===== src/rtl/store.sv =====
// FP16 result store: packs {sign, exp, mant} into a registered word with a valid/ready output.
// Optional second (skid) slot enabled by defining STORE_SKID_EN.
module store (
  input  logic        clk,
  input  logic        rst,
  input  logic        sign,
  input  logic [4:0]  exp,
  input  logic [9:0]  mant,
  input  logic        valid,
  output logic [15:0] data,
  output logic        data_valid,
  input  logic        data_ready,
  output logic        busy,
  output logic        overflow
);

  localparam int unsigned WORD_W = 16;

  typedef enum logic [1:0] {
    EMPTY = 2'd0,
    FULL  = 2'd1
`ifdef STORE_SKID_EN
    ,
    SKID  = 2'd2
`endif
  } state_t;

  state_t state_q;
  state_t state_d;

  logic [WORD_W-1:0] word_c;
  logic              xfer_c;
  logic              load_data_c;
  logic              drop_c;

`ifdef STORE_SKID_EN
  logic [WORD_W-1:0] skid_q;
  logic              load_skid_c;
  logic              data_from_skid_c;
`endif

  assign word_c = {sign, exp, mant};
  assign xfer_c = data_valid & data_ready;

  // A transfer in the current cycle frees the slot it vacates.
`ifdef STORE_SKID_EN
  assign busy = (state_q == SKID) & ~data_ready;
`else
  assign busy = (state_q == FULL) & ~data_ready;
`endif

  // Next-state and datapath control.
  always_comb begin
    state_d     = state_q;
    load_data_c = 1'b0;
    drop_c      = 1'b0;
`ifdef STORE_SKID_EN
    load_skid_c      = 1'b0;
    data_from_skid_c = 1'b0;
`endif
    case (state_q)
      EMPTY: begin
        if (valid) begin
          load_data_c = 1'b1;
          state_d     = FULL;
        end
      end
      FULL: begin
        if (xfer_c) begin
          if (valid) load_data_c = 1'b1;
          else       state_d     = EMPTY;
        end else if (valid) begin
`ifdef STORE_SKID_EN
          load_skid_c = 1'b1;
          state_d     = SKID;
`else
          drop_c = 1'b1;
`endif
        end
      end
`ifdef STORE_SKID_EN
      SKID: begin
        if (xfer_c) begin
          load_data_c      = 1'b1;
          data_from_skid_c = 1'b1;
          if (valid) load_skid_c = 1'b1;
          else       state_d     = FULL;
        end else if (valid) begin
          drop_c = 1'b1;
        end
      end
`endif
      default: state_d = EMPTY;
    endcase
  end

  // State and storage registers.
  always_ff @(posedge clk) begin
    if (rst) begin
      state_q    <= EMPTY;
      data       <= WORD_W'(0);
      data_valid <= 1'b0;
      overflow   <= 1'b0;
`ifdef STORE_SKID_EN
      skid_q     <= WORD_W'(0);
`endif
    end else begin
      state_q    <= state_d;
      data_valid <= (state_d != EMPTY);
      if (drop_c) overflow <= 1'b1;
`ifdef STORE_SKID_EN
      if (load_data_c) data <= data_from_skid_c ? skid_q : word_c;
      if (load_skid_c) skid_q <= word_c;
`else
      if (load_data_c) data <= word_c;
`endif
    end
  end

endmodule


===== config.mk =====
export PLATFORM = ihp-sg13g2
export DESIGN_NAME = store
export DESIGN_NICKNAME = d
export VERILOG_FILES = /design/src/rtl/store.sv
export SDC_FILE = /design/constraint.sdc
export NUM_CORES = 1
export LEC_CHECK = 0
export BUFFER_PORTS_ARGS = -buffer_cell sg13g2_buf_4
export CORE_MARGIN = 20
export CORE_UTILIZATION = 35
export DETAILED_ROUTE_END_ITERATION = 8
export PLACE_DENSITY_LB_ADDON = 0.05
export SYNTH_ARGS = -nofsm -noshare
export SYNTH_HDL_FRONTEND = slang
export SYNTH_SLANG_ARGS = --single-unit

===== constraint.sdc =====
create_clock -name clk -period 0.8 [get_ports clk]
set_input_delay 0.08 -clock clk [delete_from_list [all_inputs] [get_ports clk]]
set_output_delay 0.08 -clock clk [all_outputs]
set_load 0.01 [all_outputs]

==> metrics.md, run 1 <==
| Metric | Value |
|---|---|
| Status | finished, final reports clean |
| R2r endpoint | data[10]$_SDFFE_PP0P_ |
| Max Clock Freq | 1311 MHz |
| Synth Register Bits | 18 |
| Rows | 16 |
| Drt drc | 0 |
| Post-synthesis simple-gate area fraction | a little over a tenth |
| Port Buffers | 38 |
| Crit path arrival time | between 600 and 700 ps |
| Routed vias/inst | 4.843 |
| Most used cell along the critical path | buf_16 |
| Metal2 usage | about 12% |
| CORE AREA | ~4000 sq um |
| Setup TNS | 0 ps |
| Clock tree buffer depth | 2 |
| Post-DP HPWL | 2.741 mm |
| Average size of a mapped cell | roughly 19 sq um |
| Worst-path clk slew | roughly 60 ps |
| Pwr dens | 784.8 nW/um^2 |
| Leak Pwr | ~120 nW |
| Compound-Gate Fraction of Synth Area | slightly below 20% |
| Post-layout min period | 762.7 ps |
| GP Congestion | ~0.52 |
| WS Path Type | reg2out |
| CTS tree | done |
| Initial core utilization | slightly below 40% |
| Die X-Extent | approximately 110 um |
| Layout Nets | ~170 |
| Hold Worst Slack | about 25 ps |
| Fraction of layout cells with a size suffix above 1 | 36.60% |
| WHS Path Cells | 2 |
| H-tree depth | 2 |
| Unrepaired setup endpoints after global routing | yes |
| Final setup violating endpoints | 0 |
| Metal3 GRT Util | just under 7% |
| Die Y | 106.7 um |
| Max-fanout violation count | 0 |
| Slack of the critical path | about 37 ps |
| Global-route wire length before repair | roughly 5.4 mm |
| Element type at the critical path end | primary output |
| Worst path max stage delay | approximately 200 ps |
| Hold Path Class | in2reg |
| Buf+Inv Stages, Crit Path | 3 |
| Vias in the first global route | approximately 800 |
| DP Worst Slack | approximately 53 ps |
| Most Crowded Layer GR | Metal2 |
| CP startpoint kind | flop |
| Largest family of logic cells by synthesized area | compound AO/OA/AOI/OAI gates |
| Rel. slew slack | 93.27% |
| Inserted Diodes | 0 |
| Critical path origin | state_q[0]$_SDFF_PP0_ |
| Skew-Pair Late Insertion Delay | 190 ps |
| XOR/XNOR share of the synthesized area | 0% |
| IO Count | 39 |
| Drt total wl | 3.448 mm |
| Max IR drop VDD | between 3 and 4 mV |
| CTS root buf | buf_2 |
| GRT Util Overall | roughly 4.5% |
| Seq/Total Area, Yosys | around 57% |
| Worst R2R Path Depth | 5 |
| Count of antenna-violating nets left after detailed routing | 0 |
| Worst Skew | ~4.3 ps |
| Worst path slowest cell | dfrbpq_2 |
| Sink Count | 18 |
| First DRT Iteration DRCs | 22 |
| Crit path max-delay family | flip-flops |
| R2R Setup Slk | ~37 ps |
| Grt ovf | 0 |
| Worst Max-Slew Pin Slew | 168.6 ps |
| Pin count of the biggest net entering global routing | 9 |
| Mapped cell area | around 1600 sq um |
| WP depth | 4 |
| Max-slew violation count | 0 |
| Unique masters post-synth | 13 |
| Total die area | ~11000 sq um |
| Pre-Repair DR Iteration Count | 4 |
| Final Hold Viols | 0 |
| Maxcap violations | 0 |
| Mux cell area share after synthesis | 0% |
| R2r startpoint | state_q[0]$_SDFF_PP0_ |
| Data required, critical path | about 720 ps |
| Ratio of final minimum period to clock period | between 90% and 100% |
| Hold Path Origin | rst |
| Post-synthesis instance total | 81 |
| Initial antenna violation count | 0 |
| Global routing usage on Metal4 | 0% |
| Hold Crit Endpoint | data[15]$_SDFFE_PP0P_ |
| Area Overhead vs Synth | 54.03% |
| YS warnings | 1 |
| Critical-path maximum fanout | 6 |
| Crit-path cells | nand2b_2 > inv_8 > buf_16 > buf_16 |
| Vias post-DR | ~740 |
| Routed len/inst | ~23 um |
| Well Taps | 0 |
| CTS buffer count | 5 |
| CTS Hold Buffers Added | 0 |
==> report_power, final <==
group          switching (W)  internal, W
Sequential         0.0000171      0.00127
Clock               0.000204     0.000132
Combinational       0.000105     0.000153
==> sequential cells by signal (all words and copies together), names as in the netlist <==
signal    cells
state_q       1
data         16
overflow      1
==> how the worst max path moves through the flow <==
| stage | slack [ps] | endpoint |
|---|---|---|
| final | 40 | busy |
| after global routing | -20 | data[10]$_SDFFE_PP0P_ |
| after CTS | 2 | data[8]$_SDFFE_PP0P_ |
| after detailed placement | 50 | data[10]$_SDFFE_PP0P_ |
| after global placement | 70 | data[12]$_SDFFE_PP0P_ |
| after floorplan | 110 | data[0]$_SDFFE_PP0P_ |
==> what timing repair did <==
item	4_1_cts	5_1_grt
endpoints found under the setup margin	1	17
gates resized for setup	1	11
setup buffers	5	3
pin swaps	0	14
==> cell families after synthesis <==
logic type / count (synthesis)
buffers and inverters: 10
and+or+nand+nor: 18
AOI/OAI and AO/OA: 34
DFF: 18
other: 1
==> cell usage in the layout, fill, tap and decap left out <==
cell / synthesis / routed
buf_1: 1 / 9
tiehi: 1 / 18
a21oi_1: 18 / 18
dfrbpq_1: 18 / 17
dfrbpq_2: 0 / 1
nand2b_2: 1 / 1
buf_4: 0 / 37
inv_2: 1 / 1
o21ai_1: 16 / 16
inv_1: 0 / 2
buf_8: 4 / 4
nor2_1: 1 / 1
buf_16: 1 / 2
buf_2: 2 / 9
inv_8: 1 / 1
nand3_1: 16 / 16
==> area by class of cell <==
type	instances	area (sq um)
Clock buffer	5	45.36
Clock inverter	2	10.89
Inverter	2	25.40
Sequential cell	18	883.6
Multi-Input combinational cell	52	475.4
Timing Repair Buffer	56	823.7
Fill cell	224	1611
Tie cell	18	130.6
==> metrics by stage <==
step           std cells  util (%)  cell area (sq um)  total power (W)
2_1_floorplan         98         -               1678         0.001412
3_3_place_gp         138     54.30               2175         0.001531
3_5_place_dp         138     54.30               2175         0.001534
4_1_cts              150     56.66               2270         0.001869
5_1_grt              153     59.78               2395         0.001961
6_report             153     59.78               2395         0.001880
==> metal layers <==
layer   routed length [um]  part of all wire, %
Metal2                1949                   57
Metal3                1495                   43
Metal4                   3                0.087
Metal5                   0                    0
==> Yosys cell counts <==
master	number	area, sq um
inv_2	1	7.258
buf_8	4	94.35
o21ai_1	16	145.2
dfrbpq_1	18	881.8
buf_1	1	7.258
buf_16	1	45.36
nor2_1	1	7.258
tiehi	1	7.258
buf_2	2	18.14
inv_8	1	18.14
nand3_1	16	145.2
nand2b_2	1	14.52
a21oi_1	18	163.3
Power figures use the tool's default switching activity.
==> run 2, diff against run 1 <==
--- a/config.mk
+++ b/config.mk
@@ -5,6 +5,7 @@
 export SDC_FILE = /design/constraint.sdc
 export NUM_CORES = 1
 export LEC_CHECK = 0
+export ABC_AREA = 1
 export BUFFER_PORTS_ARGS = -buffer_cell sg13g2_buf_4
 export CORE_MARGIN = 20
 export CORE_UTILIZATION = 35
==> run 2 against run 1 <==
First-iteration DRC count shrank 18%. Maximum frequency up 2.1%. Combinational power up 38%. Clock skew up 2.7 ps. Register-to-register slack better by 20 ps. Cell count up 22%. Sequential power hardly changed. Area after synthesis increased by 11%. Critical path type is now reg2reg. Clock-buffer cell count unchanged. Sequential share of layout area decreased by 3.4 points. Final area is 10% higher. Via count increased by 8.9%.
==> metrics.md, run 2 <==
| Metric | Value |
|---|---|
| Element type at the critical path end | flop (was primary output) |
| Pre-Repair DR Iteration Count | 3 (was 4) |
| CP startpoint kind | flop (unchanged) |
| Max-slew violation count | 0 (unchanged) |
| Vias post-DR | 807 (was 741) |
| Ratio of final minimum period to clock period | 93.38% (was 95.34%) |
| Status | finished, final reports clean (unchanged) |
| Layout Nets | 206 (was 173) |
| Unique masters post-synth | 16 (was 13) |
| Fillers | 254 (was 224) |
| Die X-Extent | 110.1 um (was 106.7 um) |
| Global-route wire length before repair | 5.544 mm (was 5.371 mm) |
| Post-synthesis instance total | 113 (was 81) |
| Top cells by area, synth | dfrbpq_1 51%, nand2b_2 8.4%, nand3_1 8.4%, nor2b_1 8.4%, nand2_1 6.8% (was dfrbpq_1 57%, a21oi_1 11%, nand3_1 9.3%, o21ai_1 9.3%, buf_8 6.1%) |
| Crit-path cells | nand2_2 > nand2_2 > buf_8 > nand2b_2 > nor2b_1 (was nand2b_2 > inv_8 > buf_16 > buf_16) |
| Port Buffers | 38 (unchanged) |
| R2r startpoint | state_q[0]$_SDFF_PP0_ (unchanged) |
| Total die area | 12110 sq um (was 11380 sq um) |
| Slack of the critical path | 52.97 ps (was 37.29 ps) |
| Initial antenna violation count | 0 (unchanged) |
| Pwr dens | 802.9 nW/um^2 (was 784.8 nW/um^2) |
| Routed vias/inst | 4.339 (was 4.843) |
| Initial core utilization | 38.42% (was 38.81%) |
| Critical path origin | state_q[0]$_SDFF_PP0_ (unchanged) |
| Number of flip-flops under the largest register name | 16 (unchanged) |
| Post-Place Cell Area | 2428 sq um (was 2175 sq um) |
| Area Overhead vs Synth | 53.54% (was 54.03%) |
| H-tree depth | 2 (unchanged) |
| Max Clock Freq | 1339 MHz (was 1311 MHz) |
| Worst Max-Slew Pin Slew | 169.6 ps (was 168.6 ps) |
| CTS Hold Buffers Added | 0 (unchanged) |
| CTS tree | done (unchanged) |
| Yosys top cell by area | dfrbpq_1 (unchanged) |
| Hold Path Class | in2reg (unchanged) |
| Maxcap violations | 0 (unchanged) |
| Drt total wl | 3.580 mm (was 3.448 mm) |
| Count of antenna-violating nets left after detailed routing | 0 (unchanged) |
| Rel. slew slack | 93.23% (was 93.27%) |
| First DRT Iteration DRCs | 18 (was 22) |
| Inserted Diodes | 0 (unchanged) |
| Well Taps | 0 (unchanged) |
| Clock tree buffer depth | 2 (unchanged) |
| Max-fanout violation count | 0 (unchanged) |
| YS warnings | 1 (unchanged) |
| Largest registers | data x16, overflow x1, state_q x1 (unchanged) |
| Commonest cells after routing, fill and taps aside | 42 x buf_4, 19 x inv_1, 18 x tiehi, 17 x dfrbpq_1 (was 37 x buf_4, 18 x a21oi_1, 18 x tiehi, 17 x dfrbpq_1) |
| Sink Count | 18 (unchanged) |
| Critical-path maximum fanout | 7 (was 6) |
| Worst path max stage delay | 190 ps (was 200 ps) |
| Area share of the largest cell type after synthesis | 51.32% (was 56.71%) |
| Tot Pwr | 0.002118 W (was 0.001880 W) |
| Post-synth top cells | 18 x dfrbpq_1, 18 x inv_1, 16 x nand2_1, 16 x nand3_1, 16 x nor2b_1 (was 18 x a21oi_1, 18 x dfrbpq_1, 16 x nand3_1, 16 x o21ai_1, 4 x buf_8) |
| GRT Util Overall | 4.333% (was 4.546%) |
| Unrepaired setup endpoints after global routing | yes (unchanged) |
| Commonest non-fill, non-tap cell in the layout | buf_4 (unchanged) |
| DP Worst Slack | 38.05 ps (was 53.38 ps) |
| IO Count | 39 (unchanged) |
| Rows | 17 (was 16) |
| CORE AREA | 4473 sq um (was 4006 sq um) |
| CTS root buf | buf_4 (was buf_2) |
| Drt drc | 0 (unchanged) |
| Fraction of layout cells with a size suffix above 1 | 34.95% (was 36.60%) |
| Pin count of the biggest net entering global routing | 9 (unchanged) |
| Post-layout min period | 747.0 ps (was 762.7 ps) |
| Mapped cell area | 1718 sq um (was 1555 sq um) |
| Worst Skew | 6.994 ps (was 4.336 ps) |
| Worst path slowest cell | dfrbpq_2 (unchanged) |
| Most common flop cell mapped by yosys | dfrbpq_1 (unchanged) |
| Largest Register | data (unchanged) |
| GP Congestion | 0.4982 (was 0.5224) |
| Vias in the first global route | 867 (was 822) |
| Post-route cell area | 2638 sq um (was 2395 sq um) |
| Hold Path Origin | rst (unchanged) |
| Die Y | 110.1 um (was 106.7 um) |
| Worst-path clk slew | 40 ps (was 60 ps) |
| WS Path Type | reg2reg (was reg2out) |
| Post-DP HPWL | 2.865 mm (was 2.741 mm) |
| Data required, critical path | 870 ps (was 720 ps) |
| Seq/Total Area, Yosys | 51.32% (was 56.71%) |
| Final setup violating endpoints | 0 (unchanged) |
| CTS buffer count | 5 (unchanged) |
| Max IR drop VDD | 6.248 mV (was 3.291 mV) |
| Most used cell along the critical path | nand2_2 (was buf_16) |
| Grt ovf | 0 (unchanged) |
| Skew-Pair Late Insertion Delay | 190 ps (about the same) |
| Crit path arrival time | 820 ps (was 680 ps) |
| Average size of a mapped cell | 15.21 sq um (was 19.20 sq um) |
| Routed len/inst | 19.25 um (was 22.54 um) |
| Final Hold Viols | 0 (unchanged) |
| Leak Pwr | 133.8 nW (was 119.3 nW) |
| Synth Register Bits | 18 (unchanged) |
## run 2: cell types whose count changed after synthesis, sizes merged
cell	before	now
nand2	0	18
nor2b	0	16
nand2b	1	16
o21ai	16	0
inv	2	20
a21oi	18	2
buf	8	5
## run 2: critical path: cells and delay by family, from the launching register on
family | cells | cell delay, ps
DFF | 1 | 190
buffers and inverters | 1 | 130
and+or+nand+nor | 4 | 310
## run 2: final timing paths
check	cells after the start	slack, ps	endpoint
hold / removal	2	20	state_q[0]$_SDFF_PP0_
setup reg to reg	5	50	data[11]$_SDFFE_PP0P_
hold reg to reg	2	300	overflow$_SDFFE_PP0P_
setup / recovery	5	50	data[11]$_SDFFE_PP0P_
## run 2: cells by family (layout without fill, tap and decap cells)
kind of cell / count (synthesis) / after routing / synth area share [%]
AO/OA/AOI/OAI: 2 / 2 / 1.056
buffers and inverters: 25 / 81 / 10.24
flip-flops: 18 / 18 / 51.32
other: 1 / 18 / 0.4224
AND/OR/NAND/NOR: 67 / 67 / 36.96
## run 2: metrics by stage
stage / utilization (%) / hold slack [ps] / cells / setup TNS [ps]
after floorplan: - / 132.7 / 130 / 0
after global placement: 54.28 / 220.0 / 172 / 0
after detailed placement: 54.28 / 222.0 / 172 / 0
after CTS: 56.92 / 15.62 / 181 / 0
after global routing: 58.99 / 6.494 / 186 / -11.33
final: 58.99 / 20.69 / 186 / 0
## run 2: final cells by class
cell class                      instances  area, sq um  area share [%]
Sequential cell                        18        883.6           33.49
Timing Repair Buffer                   54        765.7           29.02
Multi-Input combinational cell         69        656.8           24.90
Tie cell                               18        130.6           4.952
Inverter                               20        117.9           4.470
Clock buffer                            5        72.58           2.751
Clock inverter                          2        10.89          0.4127
## run 2: what timing repair did
item	CTS	global route
setup buffers	2	6
setup endpoints to repair	1	13
pin swaps	1	2
gates cloned	0	0
gates resized for setup	4	8
## run 2: power by group
| part | internal, W | switching [W] |
|---|---|---|
| Combinational | 0.000228 | 0.000128 |
| Sequential | 0.00129 | 0.0000201 |
| Clock | 0.000237 | 0.000216 |
## run 2: per-layer routing
metal | global-route usage (%) | routed length [um] | vias to the layer above
Metal5 | 0 | 0 | -
Metal4 | 0 | 8 | 0
Metal3 | 6.942 | 1539 | 2
Metal2 | 10.88 | 2032 | 325
Metal1 | - | - | 480
